===== src/rtl/pipeline_hazard_ctrl_pkg.sv =====
// rtl/pipeline_hazard_ctrl_pkg.sv - shared widths, forward selects and FSM encoding for the hazard controller
package mips_pipe_pkg;

  localparam int REG_ADDR_W = 5;

  localparam logic [1:0] FWD_RF  = 2'b00;
  localparam logic [1:0] FWD_WB  = 2'b01;
  localparam logic [1:0] FWD_MEM = 2'b10;

  typedef enum logic {
    ST_RUN      = 1'b0,
    ST_MEM_WAIT = 1'b1
  } state_e;

  // $zero is hard-wired, so a write to it never produces a forwardable value.
  function automatic logic [1:0] fwd_sel(
    input logic [REG_ADDR_W-1:0] src,
    input logic                  wr_mem,
    input logic [REG_ADDR_W-1:0] dst_mem,
    input logic                  wr_wb,
    input logic [REG_ADDR_W-1:0] dst_wb
  );
    if (wr_mem && (dst_mem != '0) && (dst_mem == src)) begin
      return FWD_MEM;
    end else if (wr_wb && (dst_wb != '0) && (dst_wb == src)) begin
      return FWD_WB;
    end else begin
      return FWD_RF;
    end
  endfunction

endpackage


===== src/rtl/pipeline_hazard_ctrl_if.sv =====
// rtl/pipeline_hazard_ctrl_if.sv - pipeline-to-hazard-controller signal bundle; HAZARD_PERF_CNT_EN adds counter outputs
interface pipeline_hazard_ctrl_if;
  import mips_pipe_pkg::*;

  logic [REG_ADDR_W-1:0] rs_ID;
  logic [REG_ADDR_W-1:0] rt_ID;
  logic [REG_ADDR_W-1:0] rs_EX;
  logic [REG_ADDR_W-1:0] rt_EX;
  logic                  memRead_EX;
  logic                  pc_src_EX;
  logic                  Reg_Write_MEM;
  logic                  Reg_Write_WB;
  logic [REG_ADDR_W-1:0] Write_Reg_MEM;
  logic [REG_ADDR_W-1:0] Write_Reg_WB;
  logic                  memAccess_MEM;
  logic                  dmem_ready;

  logic                  pc_write;
  logic                  ifid_write;
  logic                  ifid_flush;
  logic                  idex_write;
  logic                  idex_flush;
  logic                  exmem_write;
  logic                  memwb_bubble;
  logic [1:0]            fwd_a;
  logic [1:0]            fwd_b;
  logic                  mem_err;
`ifdef HAZARD_PERF_CNT_EN
  logic [15:0]           lu_stall_cnt;
  logic [15:0]           flush_cnt;
  logic [15:0]           mem_wait_cnt;
`endif

  modport master (
    output rs_ID, rt_ID, rs_EX, rt_EX, memRead_EX, pc_src_EX,
           Reg_Write_MEM, Reg_Write_WB, Write_Reg_MEM, Write_Reg_WB,
           memAccess_MEM, dmem_ready,
    input  pc_write, ifid_write, ifid_flush, idex_write, idex_flush,
           exmem_write, memwb_bubble, fwd_a, fwd_b, mem_err
`ifdef HAZARD_PERF_CNT_EN
          ,lu_stall_cnt, flush_cnt, mem_wait_cnt
`endif
  );

  modport slave (
    input  rs_ID, rt_ID, rs_EX, rt_EX, memRead_EX, pc_src_EX,
           Reg_Write_MEM, Reg_Write_WB, Write_Reg_MEM, Write_Reg_WB,
           memAccess_MEM, dmem_ready,
    output pc_write, ifid_write, ifid_flush, idex_write, idex_flush,
           exmem_write, memwb_bubble, fwd_a, fwd_b, mem_err
`ifdef HAZARD_PERF_CNT_EN
          ,lu_stall_cnt, flush_cnt, mem_wait_cnt
`endif
  );

endinterface


===== src/rtl/pipeline_hazard_ctrl_forward_unit.sv =====
// rtl/pipeline_hazard_ctrl_forward_unit.sv - combinational EX operand forward select, MEM over WB
module forward_unit
  import mips_pipe_pkg::*;
(
  input  logic [REG_ADDR_W-1:0] rs_ex_i,
  input  logic [REG_ADDR_W-1:0] rt_ex_i,
  input  logic                  reg_write_mem_i,
  input  logic [REG_ADDR_W-1:0] write_reg_mem_i,
  input  logic                  reg_write_wb_i,
  input  logic [REG_ADDR_W-1:0] write_reg_wb_i,
  output logic [1:0]            fwd_a_o,
  output logic [1:0]            fwd_b_o
);

  assign fwd_a_o = fwd_sel(rs_ex_i, reg_write_mem_i, write_reg_mem_i,
                           reg_write_wb_i, write_reg_wb_i);
  assign fwd_b_o = fwd_sel(rt_ex_i, reg_write_mem_i, write_reg_mem_i,
                           reg_write_wb_i, write_reg_wb_i);

endmodule


===== src/rtl/pipeline_hazard_ctrl.sv =====
// rtl/pipeline_hazard_ctrl.sv - MIPS stall/flush/forward controller with bounded dmem wait; HAZARD_PERF_CNT_EN adds perf counters
module pipeline_hazard_ctrl
  import mips_pipe_pkg::*;
#(
  parameter int MAX_WAIT   = 15,
  parameter int WAIT_CNT_W = 4
) (
  input  logic                    clk,
  input  logic                    rst,
  pipeline_hazard_ctrl_if.slave   hz
);

  state_e                state_q, state_d;
  logic [WAIT_CNT_W-1:0] cnt_q, cnt_d;
  logic                  mem_err_q, mem_err_d;

  logic mem_stall, timeout, freeze, branch_flush, lu_hit, load_use;
  logic pc_write, ifid_write, ifid_flush, idex_write, idex_flush;
  logic exmem_write, memwb_bubble;

  assign mem_stall    = hz.memAccess_MEM & ~hz.dmem_ready;
  // On the last permitted wait cycle the access is treated as complete.
  assign timeout      = (state_q == ST_MEM_WAIT) && (cnt_q == WAIT_CNT_W'(MAX_WAIT));
  assign freeze       = mem_stall & ~timeout;
  assign branch_flush = hz.pc_src_EX & ~freeze;
  assign lu_hit       = hz.memRead_EX && (hz.rt_EX != '0) &&
                        ((hz.rt_EX == hz.rs_ID) || (hz.rt_EX == hz.rt_ID));
  assign load_use     = lu_hit & ~freeze & ~hz.pc_src_EX;

  always_ff @(posedge clk or negedge rst) begin
    if (!rst) begin
      state_q   <= ST_RUN;
      cnt_q     <= '0;
      mem_err_q <= 1'b0;
    end else begin
      state_q   <= state_d;
      cnt_q     <= cnt_d;
      mem_err_q <= mem_err_d;
    end
  end

  always_comb begin
    state_d      = state_q;
    cnt_d        = cnt_q;
    mem_err_d    = mem_err_q;
    pc_write     = ~freeze & ~load_use;
    ifid_write   = ~freeze & ~load_use;
    ifid_flush   = branch_flush;
    idex_write   = ~freeze;
    idex_flush   = branch_flush | load_use;
    exmem_write  = ~freeze;
    memwb_bubble = freeze;

    case (state_q)
      ST_RUN: begin
        if (freeze) begin
          state_d = ST_MEM_WAIT;
          cnt_d   = WAIT_CNT_W'(1);
        end
      end
      ST_MEM_WAIT: begin
        if (!mem_stall) begin
          state_d = ST_RUN;
          cnt_d   = '0;
        end else if (timeout) begin
          state_d   = ST_RUN;
          cnt_d     = '0;
          mem_err_d = 1'b1;
        end else begin
          cnt_d = cnt_q + WAIT_CNT_W'(1);
        end
      end
      default: begin
        state_d = ST_RUN;
        cnt_d   = '0;
      end
    endcase
  end

  assign hz.pc_write     = pc_write;
  assign hz.ifid_write   = ifid_write;
  assign hz.ifid_flush   = ifid_flush;
  assign hz.idex_write   = idex_write;
  assign hz.idex_flush   = idex_flush;
  assign hz.exmem_write  = exmem_write;
  assign hz.memwb_bubble = memwb_bubble;
  assign hz.mem_err      = mem_err_q;

  forward_unit u_forward_unit (
    .rs_ex_i         (hz.rs_EX),
    .rt_ex_i         (hz.rt_EX),
    .reg_write_mem_i (hz.Reg_Write_MEM),
    .write_reg_mem_i (hz.Write_Reg_MEM),
    .reg_write_wb_i  (hz.Reg_Write_WB),
    .write_reg_wb_i  (hz.Write_Reg_WB),
    .fwd_a_o         (hz.fwd_a),
    .fwd_b_o         (hz.fwd_b)
  );

`ifdef HAZARD_PERF_CNT_EN
  logic [15:0] lu_cnt_q, flush_cnt_q, wait_cnt_q;

  always_ff @(posedge clk or negedge rst) begin
    if (!rst) begin
      lu_cnt_q    <= '0;
      flush_cnt_q <= '0;
      wait_cnt_q  <= '0;
    end else begin
      if (load_use && (lu_cnt_q != 16'hFFFF))        lu_cnt_q    <= lu_cnt_q + 16'd1;
      if (branch_flush && (flush_cnt_q != 16'hFFFF)) flush_cnt_q <= flush_cnt_q + 16'd1;
      if (freeze && (wait_cnt_q != 16'hFFFF))        wait_cnt_q  <= wait_cnt_q + 16'd1;
    end
  end

  assign hz.lu_stall_cnt = lu_cnt_q;
  assign hz.flush_cnt    = flush_cnt_q;
  assign hz.mem_wait_cnt = wait_cnt_q;
`endif

endmodule

===== src/flat_wrapper.sv =====
// flat-port wrapper written by rule: the top's interface ports become plain ports
module pipeline_hazard_ctrl_flat import mips_pipe_pkg::*;
#(
  parameter int MAX_WAIT   = 15,
  parameter int WAIT_CNT_W = 4
)
  (clk, rst, hz_rs_ID, hz_rt_ID, hz_rs_EX, hz_rt_EX, hz_memRead_EX, hz_pc_src_EX, hz_Reg_Write_MEM, hz_Reg_Write_WB, hz_Write_Reg_MEM, hz_Write_Reg_WB, hz_memAccess_MEM, hz_dmem_ready, hz_pc_write, hz_ifid_write, hz_ifid_flush, hz_idex_write, hz_idex_flush, hz_exmem_write, hz_memwb_bubble, hz_fwd_a, hz_fwd_b, hz_mem_err);
  pipeline_hazard_ctrl_if hz_i ();
  input  logic clk;
  input  logic rst;
  input wire logic [$bits(hz_i.rs_ID)-1:0] hz_rs_ID;
  input wire logic [$bits(hz_i.rt_ID)-1:0] hz_rt_ID;
  input wire logic [$bits(hz_i.rs_EX)-1:0] hz_rs_EX;
  input wire logic [$bits(hz_i.rt_EX)-1:0] hz_rt_EX;
  input wire logic [$bits(hz_i.memRead_EX)-1:0] hz_memRead_EX;
  input wire logic [$bits(hz_i.pc_src_EX)-1:0] hz_pc_src_EX;
  input wire logic [$bits(hz_i.Reg_Write_MEM)-1:0] hz_Reg_Write_MEM;
  input wire logic [$bits(hz_i.Reg_Write_WB)-1:0] hz_Reg_Write_WB;
  input wire logic [$bits(hz_i.Write_Reg_MEM)-1:0] hz_Write_Reg_MEM;
  input wire logic [$bits(hz_i.Write_Reg_WB)-1:0] hz_Write_Reg_WB;
  input wire logic [$bits(hz_i.memAccess_MEM)-1:0] hz_memAccess_MEM;
  input wire logic [$bits(hz_i.dmem_ready)-1:0] hz_dmem_ready;
  output wire logic [$bits(hz_i.pc_write)-1:0] hz_pc_write;
  output wire logic [$bits(hz_i.ifid_write)-1:0] hz_ifid_write;
  output wire logic [$bits(hz_i.ifid_flush)-1:0] hz_ifid_flush;
  output wire logic [$bits(hz_i.idex_write)-1:0] hz_idex_write;
  output wire logic [$bits(hz_i.idex_flush)-1:0] hz_idex_flush;
  output wire logic [$bits(hz_i.exmem_write)-1:0] hz_exmem_write;
  output wire logic [$bits(hz_i.memwb_bubble)-1:0] hz_memwb_bubble;
  output wire logic [$bits(hz_i.fwd_a)-1:0] hz_fwd_a;
  output wire logic [$bits(hz_i.fwd_b)-1:0] hz_fwd_b;
  output wire logic [$bits(hz_i.mem_err)-1:0] hz_mem_err;
  assign hz_i.rs_ID = hz_rs_ID;
  assign hz_i.rt_ID = hz_rt_ID;
  assign hz_i.rs_EX = hz_rs_EX;
  assign hz_i.rt_EX = hz_rt_EX;
  assign hz_i.memRead_EX = hz_memRead_EX;
  assign hz_i.pc_src_EX = hz_pc_src_EX;
  assign hz_i.Reg_Write_MEM = hz_Reg_Write_MEM;
  assign hz_i.Reg_Write_WB = hz_Reg_Write_WB;
  assign hz_i.Write_Reg_MEM = hz_Write_Reg_MEM;
  assign hz_i.Write_Reg_WB = hz_Write_Reg_WB;
  assign hz_i.memAccess_MEM = hz_memAccess_MEM;
  assign hz_i.dmem_ready = hz_dmem_ready;
  assign hz_pc_write = hz_i.pc_write;
  assign hz_ifid_write = hz_i.ifid_write;
  assign hz_ifid_flush = hz_i.ifid_flush;
  assign hz_idex_write = hz_i.idex_write;
  assign hz_idex_flush = hz_i.idex_flush;
  assign hz_exmem_write = hz_i.exmem_write;
  assign hz_memwb_bubble = hz_i.memwb_bubble;
  assign hz_fwd_a = hz_i.fwd_a;
  assign hz_fwd_b = hz_i.fwd_b;
  assign hz_mem_err = hz_i.mem_err;
  pipeline_hazard_ctrl #(.MAX_WAIT(MAX_WAIT), .WAIT_CNT_W(WAIT_CNT_W)) u_core (.clk(clk), .rst(rst), .hz(hz_i));
endmodule

===== config.mk =====
export PLATFORM = asap7
export DESIGN_NAME = pipeline_hazard_ctrl_flat
export DESIGN_NICKNAME = d
export VERILOG_FILES = /design/src/rtl/pipeline_hazard_ctrl_pkg.sv /design/src/rtl/pipeline_hazard_ctrl_if.sv /design/src/rtl/pipeline_hazard_ctrl_forward_unit.sv /design/src/rtl/pipeline_hazard_ctrl.sv /design/src/flat_wrapper.sv
export SDC_FILE = /design/constraint.sdc
export NUM_CORES = 1
export LEC_CHECK = 0
export BUFFER_PORTS_ARGS = -buffer_cell BUFx2_ASAP7_75t_R
export CORE_AREA = 1 1 6.6 6.8
export CORNER = BC
export CTS_CLUSTER_DIAMETER = 5
export CTS_CLUSTER_SIZE = 28
export DETAILED_ROUTE_END_ITERATION = 8
export DIE_AREA = 0 0 7.6 7.8
export HOLD_SLACK_MARGIN = 2.0
export PLACE_DENSITY = 0.74
export SETUP_SLACK_MARGIN = 5.0
export SLEW_MARGIN = 15
export SYNTH_ARGS = -nofsm -noshare
export SYNTH_HDL_FRONTEND = slang
export SYNTH_HIERARCHICAL = 1
export SYNTH_MINIMUM_KEEP_SIZE = 0
export SYNTH_SLANG_ARGS = --single-unit

===== constraint.sdc =====
# times in ps, capacitances in fF
create_clock -name clk -period 170 [get_ports clk]
set_clock_uncertainty 10 [all_clocks]
set_input_delay 0 -clock clk [delete_from_list [all_inputs] [get_ports clk]]
set_output_delay 0 -clock clk [all_outputs]
set_load 0.5 [all_outputs]

Word level (Yosys, flattened, before mapping)
Cells that the tools add are included.
{"block": "word_totals", "word_cells": 51, "regBits": 6, "latchBits": 0, "mem_bits_rw": 0, "output_inout_bits": 12, "in_bits": 38, "rom_bits": 0, "memories": 0}
{"block": "classes", "eq_ne": 8, "mul": 0, "n_reduce_logical": 14, "bitwise_logic": 13, "order_cmp": 0, "shifts": 0, "div_mod_pow": 0, "n_addsub": 1, "n_mux": 12}
{"operator": "$eq A5 B5 Y1", "n": 6}
{"operator": "$reduce_bool A5 Y1", "n": 3}
{"operator": "$mux W4", "n": 3}
{"operator": "$logic_and A1 B1 Y1", "n": 9}
{"operator": "$pmux W4 S2", "n": 1}
{"operator": "$and A1 B1 Y1", "n": 6}
{"operator": "$not A1 Y1", "n": 6}
{"operator": "$mux W1", "n": 5}
{"operator": "$add A4 B1 Y4 const B", "n": 1}
{"operator": "$eq A4 B4 Y1 const B", "n": 1}
{"operator": "$mux W2", "n": 2}
{"operator": "$reduce_and A3 Y1", "n": 1}
{"operator": "$ne A2 B1 Y1 const B", "n": 1}
{"operator": "$pmux W1 S2", "n": 1}
{"operator": "$logic_or A1 B1 Y1", "n": 1}
{"operator": "$or A1 B1 Y1", "n": 1}

Longest topological paths before layout
Gate-level depths: netlist of the first run.
{"block": "depth", "depth_word": 9, "mapped_depth": 6, "mapped_depth_nobuf": 5}

Hierarchy
Netlist of the first run, hierarchy kept.
{"mod": "pipeline_hazard_ctrl", "area_each_um2": 7.334, "instances": 1, "cells_per_inst": 55}
{"mod": "forward_unit", "area_each_um2": 4.957, "instances": 1, "cells_per_inst": 31}

Least setup slack after synthesis of the first run
Ideal clock, no wire load.
{"block": "synth_timing", "path_kind": "register to output", "start": "reg u_core.cnt_q[0]", "end": "out hz_pc_write", "required_ps": 160.0, "stages_incl_launch_ff": 7, "arrival_ps": 157.6, "setup_slack_ps": 2.4, "path_buffers": 1, "cell_sequence": "DFFASRHQNx1 > OR3x1 > OR3x1 > AND2x4 > INVx4 > OA21x2 > BUFx2"}
{"block": "synth_between", "elab_chain_len": 9}
{"item": "from (decl)", "line_no": "pipeline_hazard_ctrl.sv:14", "text": "logic [WAIT_CNT_W-1:0] cnt_q, cnt_d;"}
{"item": "from (signal assigned)", "line_no": "pipeline_hazard_ctrl.sv:37", "text": "cnt_q <= cnt_d;"}
{"item": "$eq A4 B4 Y1 (*)", "line_no": "pipeline_hazard_ctrl.sv:23", "text": "assign timeout = (state_q == ST_MEM_WAIT) && (cnt_q == WAIT_CNT_W'(MAX_WAIT));"}
{"item": "$logic_and A1 B1 Y1 (*)", "line_no": "pipeline_hazard_ctrl.sv:23"}
{"item": "$not A1 Y1 (*)", "line_no": "pipeline_hazard_ctrl.sv:24", "text": "assign freeze = mem_stall & ~timeout;"}
{"item": "$and A1 B1 Y1 (*)", "line_no": "pipeline_hazard_ctrl.sv:24"}
{"item": "net hz_memwb_bubble", "line_no": "flat_wrapper.sv:29", "text": "output wire logic [$bits(hz_i.memwb_bubble)-1:0] hz_memwb_bubble;"}
{"item": "$not A1 Y1 (*)"}
{"item": "net hz_exmem_write", "line_no": "flat_wrapper.sv:28", "text": "output wire logic [$bits(hz_i.exmem_write)-1:0] hz_exmem_write;"}
{"item": "$and A1 B1 Y1 (2 in series)", "line_no": "pipeline_hazard_ctrl.sv:28", "text": "assign load_use = lu_hit & ~freeze & ~hz.pc_src_EX;"}
{"item": "$not A1 Y1", "line_no": "pipeline_hazard_ctrl.sv:46", "text": "pc_write = ~freeze & ~load_use;"}
{"item": "$and A1 B1 Y1 (*)", "line_no": "pipeline_hazard_ctrl.sv:46"}
{"item": "to (decl)", "line_no": "flat_wrapper.sv:23", "text": "output wire logic [$bits(hz_i.pc_write)-1:0] hz_pc_write;"}
Mark *: on every way through the listed nets, which the timed path passes. The rest lies on a longest branch.

Worst setup path in the final report of the first run
{"block": "layout_timing", "start": "reg u_core.cnt_q[1]", "end": "out hz_ifid_write"}
{"block": "layout_between", "elab_chain_len": 9}
{"item": "$eq A4 B4 Y1 (*)", "line_no": "pipeline_hazard_ctrl.sv:23"}
{"item": "$logic_and A1 B1 Y1 (*)", "line_no": "pipeline_hazard_ctrl.sv:23"}
{"item": "$not A1 Y1 (*)", "line_no": "pipeline_hazard_ctrl.sv:24"}
{"item": "$and A1 B1 Y1 (*)", "line_no": "pipeline_hazard_ctrl.sv:24"}
{"item": "$not A1 Y1 (*)", "line_no": "pipeline_hazard_ctrl.sv:28, pipeline_hazard_ctrl.sv:47"}
{"item": "$and A1 B1 Y1 (2 in series)", "line_no": "pipeline_hazard_ctrl.sv:28"}
{"item": "$not A1 Y1", "line_no": "pipeline_hazard_ctrl.sv:47", "text": "ifid_write = ~freeze & ~load_use;"}
{"item": "$and A1 B1 Y1 (*)", "line_no": "pipeline_hazard_ctrl.sv:47"}
{"item": "to (decl)", "line_no": "flat_wrapper.sv:24", "text": "output wire logic [$bits(hz_i.ifid_write)-1:0] hz_ifid_write;"}
Mark *: on every way between the ends. The rest lies on a longest branch, timed or not.

==> results of run 1 <==
power groups by stage:
stage               logic (mW)  registers [mW]  clock network (mW)
finish                   0.123          0.0456              0.0413
global placement         0.116          0.0461                   0
detailed placement       0.118          0.0462                   0
floorplan               0.0716          0.0483                   0
global route             0.127          0.0458              0.0444
CTS                      0.124          0.0456              0.0422
cell usage after synthesis:
library cell | instances | share of area
INVx4 | 1 | 0.0071
OAI22x1 | 2 | 0.024
AND3x1 | 1 | 0.0071
OA21x2 | 3 | 0.025
AO21x1 | 5 | 0.036
XOR2x2 | 20 | 0.26
NOR2x1 | 1 | 0.0071
NAND2x1 | 3 | 0.021
AND4x1 | 1 | 0.0083
AND4x2 | 1 | 0.0095
INVx1 | 8 | 0.028
AND3x4 | 1 | 0.017
OR5x1 | 7 | 0.066
OR3x1 | 3 | 0.021
AOI21x1 | 1 | 0.0095
AND2x2 | 2 | 0.014
OAI21x1 | 2 | 0.019
AND5x1 | 1 | 0.0095
DFFASRHQNx1 | 6 | 0.19
TIEHIx1 | 1 | 0.0036
XNOR2x2 | 6 | 0.078
BUFx2 | 2 | 0.012
AND2x4 | 1 | 0.012
XNOR2x1 | 5 | 0.071
NOR3x2 | 2 | 0.047
how the worst max path moves through the flow:
stage                          endpoint  slack (ps)
final                     hz_ifid_write         -11
after global routing      hz_ifid_write         -14
after CTS                 hz_ifid_write         -11
after detailed placement  hz_ifid_write          12
after global placement      hz_pc_write          13
after floorplan             hz_pc_write           3
critical path, cell delays in order (launching register included):
cell and delay (ps):
DFFASRHQNx1 42, OR3x1 25, OR3x1 24, AND2x4 18, INVx4 6, OA21x2 16
BUFx2 13
flip-flops by register name, summed over array words and instances, names as in the netlist:
register           count
u_core/state_q         1
u_core/cnt_q           4
u_core/hz.mem_err      1
layout make-up:
type | count | area [µm²] | area share
multi-input cells | 68 | 9.39 | 0.507
repair buffers | 63 | 4.69 | 0.254
flip-flops and latches | 6 | 2.27 | 0.123
well taps | 42 | 1.22 | 0.0662
inverters | 9 | 0.437 | 0.0236
tie cells | 6 | 0.262 | 0.0142
clock buffers | 3 | 0.219 | 0.0118
cell families (layout without fill, tap and decap cells):
group                     Yosys count  in the layout  synth area share
DFF                                 6              6             0.185
AOI/OAI and AO/OA                  13             13             0.113
and+or+nand+nor                    24             24             0.241
buffers and inverters              11             75            0.0474
other                               1              6           0.00356
xor gates and xnor gates           31             31             0.410
layer usage:
metal  up-vias  GRT usage
M2         505     0.0964
M4          16     0.0593
M3          65      0.125
M7           -          0
M1         422          -
M6           0          0
M5           0     0.0189
timing repair:
item | 4_1_cts | 5_1_grt
endpoints found under the setup margin | 7 | 6
pin swaps | 1 | 0
setup buffers | 2 | 0
hold buffers | 9 | 0
resized for setup | 2 | 0
endpoints found under the hold margin | 11 | 0
==> out/results.tsv, run 1 <==
stage	metric	value	unit
final_layout	fin_area	18.5	µm²
placement	dp.cells	183	
pwr	netSwitchingFraction	0.321	
pwr	seqPwrFrac	0.217	
final_layout	fin_util	0.587	
route	m2_length	82	µm
placement	pre_cts_slack	12.0	ps
floorplan	start_util	0.390	
final_layout	fillers	152	
floorplan	dieArea	59.3	µm²
critical_path	r2r_cells	3	
route	post-route-drc-count	0	
clock_network	h-tree-depth	1	
clock_network	cts_tree	done	
clock_network	clk_pin_slew	8	ps
clock_network	cts_made_buffers	3	
outcome	status	complete, but fails checks	
pwr	p_int	0.143	mW
timing	worst_pin_slew	42.3	ps
critical_path	worstPathMaxFanout	4	
route	routed-wl-m4	46	µm
global_routing	grt_max_degree	7	
critical_path	cp.arrival	171	ps
global_routing	grt_pass1_vias	1127	
pwr	ir_drop	0.00706	V
critical_path	crit_type	reg2out	
route	detail_route.first_pass.iterations	2	
timing	fin_crit_sh	1.06	
yosys	netlist_area	12.3	µm²
critical_path	r2r-start	u_core/state_q	
final_layout	num_antenna_cells	0	
route	top_layer	M5	
critical_path	r2r_slack	23	ps
yosys	yosys_warnings	34	
final_layout	layout_commonest_cell	BUFx2	
route	drt_iter0_markers	4	
route	m3_length	137	µm
timing	tns	-40.0	ps
floorplan	core_area	31.5	µm²
route	ant_nets	0	
final_layout	instances_no_fill	197	
yosys	synth_cells	86	
timing	finalSetupViolations	5	
route	routed_wl	275	µm
floorplan	rows	21	
worst_hold_path	hold_path_end	u_core/cnt_q[0]	
yosys	yosys_register_bits	6	
outcome	violations	negative setup slack	
final_layout	drive_gt1_frac	0.665	
yosys	synth_cell_type_count	25	
yosys	synth_seq_area_share	0.185	
timing	slew_viol_final	0	
worst_hold_path	hold_path.class	in2reg	
timing	fin_ws	-10.7	ps
critical_path	critPathRequiredTime	160	ps
placement	io_buffers	49	
timing	slew_headroom	0.868	
placement	gp_congestion	0.518	
critical_path	critical_path.startpoint_type	register	
final_layout	area_growth	50.5	%
pwr	clockPowerShare	0.197	
pwr	cellLeakagePower	11.8	nW
critical_path	crit_start	u_core/cnt_q[1]	
global_routing	grt_first_pass_wirelength	459	µm
timing	hold_viol	0	
critical_path	rr_endpoint	u_core/cnt_q[2]	
clock_network	cts_buffer_depth	2	
clock_network	clk_latency	26	ps
critical_path	end_kind	output pin	
floorplan	io_pins	50	
timing	holdWs	5.59	ps
timing	rsz0062_at_grt	true	
pwr	power.switching	0.0673	mW
route	via_count	1008	
worst_hold_path	hp-start	hz_memAccess_MEM	
placement	placed_area	17.4	µm²
final_layout	final_cell_mix	BUFx2, XOR2x2, INVx1	
floorplan	die_w	7.60	µm
placement	hpwl	254	µm
route	routedWlPerCell	1.40	µm
pwr	p_per_area	11300	nW/µm²
global_routing	grt.total_usage	0.0608	
final_layout	layout.nets	195	
pwr	design_power_total	0.210	mW
job	max-cap-violations	0	
timing	max_freq	5530	MHz
pwr	pwr-share-comb	0.586	
route	vias_per_cell	5.12	
global_routing	overflow	0	
worst_hold_path	hold_depth	4	
yosys	avgSynthCellArea	0.143	µm²
floorplan	die_y	7.80	µm
clock_network	root_buffer	BUFx2	
clock_network	cts.sinks	6	
timing	period_needed	181	ps
(Power assumes the default switching activity.)
==> run 2: changes to the inputs <==
Settings changed: ABC_AREA set to 1, CORE_AREA 1 1 6.6 6.8 to 1 1 7.1 7.3, DIE_AREA 0 0 7.6 7.8 to 0 0 8.1 8.3, PLACE_DENSITY 0.74 to 0.76, REMOVE_ABC_BUFFERS set to 1.
==> out/results.tsv, run 2 <==
stage	metric	value	unit
floorplan	rows	23	
route	ant_nets	0	
pwr	clockPowerShare	0.164	
route	routedWlPerCell	1.36	µm
pwr	pwr-share-comb	0.661	
timing	finalSetupViolations	4	
critical_path	critPathRequiredTime	160	ps
global_routing	grt_first_pass_wirelength	543	µm
yosys	synthTopCellsByArea	XNOR2x2, DFFASRHQNx1, XOR2x2	
critical_path	end_kind	output pin	
timing	worst_pin_slew	45.6	ps
final_layout	drive_gt1_frac	0.641	
yosys	yosys_warnings	34	
pwr	netSwitchingFraction	0.379	
timing	slew_viol_final	0	
timing	max_freq	5450	MHz
route	routed_wl	324	µm
pwr	cellLeakagePower	15.0	nW
yosys	synth_cells	120	
clock_network	root_buffer	BUFx2	
timing	rsz0062_at_grt	true	
placement	io_buffers	49	
critical_path	path_cells	NOR2x1 -> AND2x4 -> AOI21x1 -> NOR2x2 -> OAI21x1 -> NAND2x2 -> BUFx3	
global_routing	grt_max_degree	8	
critical_path	critical_path.startpoint_type	register	
pwr	seqPwrFrac	0.175	
clock_network	cts_tree	done	
floorplan	dieArea	67.2	µm²
route	post-route-drc-count	0	
final_layout	top_register	u_core/cnt_q	
clock_network	h-tree-depth	1	
floorplan	die_w	8.10	µm
placement	hpwl	296	µm
global_routing	overflow	0	
clock_network	clk_latency	26	ps
yosys	synth_comb_area_leader	simple AND/OR/NAND/NOR gates	
floorplan	io_pins	50	
placement	gp_congestion	0.530	
clock_network	cts_made_buffers	3	
worst_hold_path	hold_path.class	in2async	
yosys	netlist_area	16.2	µm²
floorplan	die_y	8.30	µm
timing	fin_crit_sh	1.08	
yosys	synthTopCellsByCount	XNOR2x2, NAND2x1, INVx1, NOR2x1, XOR2x2	
job	max-cap-violations	0	
floorplan	start_util	0.430	
clock_network	cts.sinks	6	
pwr	p_int	0.158	mW
pwr	power.switching	0.0966	mW
yosys	synth_cell_type_count	28	
yosys	yosysTopAreaCell	XNOR2x2	
final_layout	largest_register_ffs	4	
route	detail_route.first_pass.iterations	2	
yosys	synth_seq_area_share	0.141	
clock_network	cts_buffer_depth	2	
pwr	ir_drop	0.00322	V
critical_path	worstPathMaxFanout	4	
final_layout	num_antenna_cells	0	
critical_path	cp.arrival	173	ps
yosys	synth_top_cell_area_share	0.268	
final_layout	layout.nets	232	
timing	holdWs	5.39	ps
pwr	design_power_total	0.255	mW
global_routing	grt_pass1_vias	1360	
final_layout	layout_commonest_cell	BUFx2	
yosys	synthAdderAreaFrac	0	
final_layout	fillers	204	
pwr	p_per_area	11200	nW/µm²
yosys	yosys_register_bits	6	
timing	tns	-40.1	ps
yosys	synth_xor_xnor_area_share	0.347	
yosys	yosysMostFrequentCell	XNOR2x2	
timing	hold_viol	0	
clock_network	clk_pin_slew	9	ps
critical_path	critical-path-max-stage-delay	45	ps
outcome	status	complete, but fails checks	
yosys	ys_async_sr_fraction	1.00	
route	via_count	1211	
timing	fin_ws	-13.3	ps
route	drt_iter0_markers	5	
final_layout	multiInputGateArea	13.0	µm²
final_layout	area_growth	41.3	%
yosys	synth_flop_cell	DFFASRHQNx1	
yosys	synth_compound_area_frac	0.0948	
critical_path	critPathTopFamily	simple AND/OR/NAND/NOR gates	
route	vias_per_cell	5.09	
timing	slew_headroom	0.857	
floorplan	core_area	37.6	µm²
yosys	avgSynthCellArea	0.135	µm²
final_layout	regArea	2.27	µm²
yosys	synthSimpleGateAreaFrac	0.364	
global_routing	grt.total_usage	0.0640	
outcome	violations	negative setup slack	
timing	period_needed	183	ps
final_layout	final_cell_mix	BUFx2, XNOR2x2, BUFx3	
critical_path	crit_type	reg2out	
critical_path	slowest_stage	DFFASRHQNx1	
critical_path	cp.buffers_inverters	1	
==> run 2: cell count changes after synthesis, sizes merged, moves of 3 or more <==
cell   before  now
XOR2       20    8
OR2         0    3
INV         9   14
XNOR2      11   27
NAND3       0    5
NOR2        1   16
OR5         7    0
AO21        5    2
NAND2       3   16
==> run 2: layout make-up <==
| type | instances | area share |
|---|---|---|
| tie | 6 | 0.0115 |
| timing repair buffer | 66 | 0.221 |
| sequential | 6 | 0.0996 |
| clock buffer | 3 | 0.00958 |
| multi-input combinational | 97 | 0.570 |
| inverter | 14 | 0.0294 |
| tap | 46 | 0.0587 |
==> run 2: final timing paths <==
check                                  start                end  slack [ps]  cells past startpoint
max reg2reg                  u_core/cnt_q[0]    u_core/cnt_q[1]          15                      6
min in group clk            hz_memAccess_MEM    u_core/cnt_q[1]           7                      5
max                          u_core/cnt_q[3]      hz_idex_flush         -13                      7
min                                      rst    u_core/cnt_q[0]           5                      5
max in group asynchronous                rst    u_core/cnt_q[3]         133                      5
min reg2reg                u_core/hz.mem_err  u_core/hz.mem_err          37                      2
==> run 2: what timing repair did <==
action,in CTS,in global routing
setup endpoints to repair,7,7
endpoints found under the hold margin,10,0
hold buffers,8,0
resized for setup,5,2
setup buffers,7,1
pin swaps,5,2
==> run 2: per-layer routing <==
layer,routed length [µm],track usage
M2,88,0.0925
M3,172,0.147
M4,33,0.0348
M5,30,0.0394
M6,0,0
M7,0,0
==> run 2: worst register-to-register path, stage by stage, from the launching register on <==
cell and delay [ps]:
DFFASRHQNx1 49, BUFx3 19, INVx1 9, NAND2x1 8
AO32x1 23, BUFx2 14, AOI21x1 8
==> run 2: power groups by stage <==
stage / sequential (mW) / clock [mW] / combinational (mW)
after floorplan: 0.0460 / 0 / 0.109
after global placement: 0.0457 / 0 / 0.151
after detailed placement: 0.0462 / 0 / 0.153
after CTS: 0.0446 / 0.0429 / 0.169
after global routing: 0.0449 / 0.0445 / 0.175
final: 0.0446 / 0.0419 / 0.168
==> run 2: logic make-up (layout without fill, tap and decap cells) <==
kind of cell / after synthesis / after routing
AOI/OAI and AO/OA: 13 / 13
and+or+nand+nor: 49 / 49
DFF: 6 / 6
xor gates and xnor gates: 35 / 35
buffers and inverters: 16 / 83
other: 1 / 6
==> run 2: per-stage QoR <==
step                instances  setup WS [ps]  area, µm²   util
global route              238          -19.9       22.8  0.608
floorplan                 123           26.3       16.2      -
detailed placement        219           4.14       21.2  0.565
global placement          219           9.36       21.2  0.565
finish                    238          -13.3       22.8  0.608
CTS                       237          -13.0       22.7  0.605
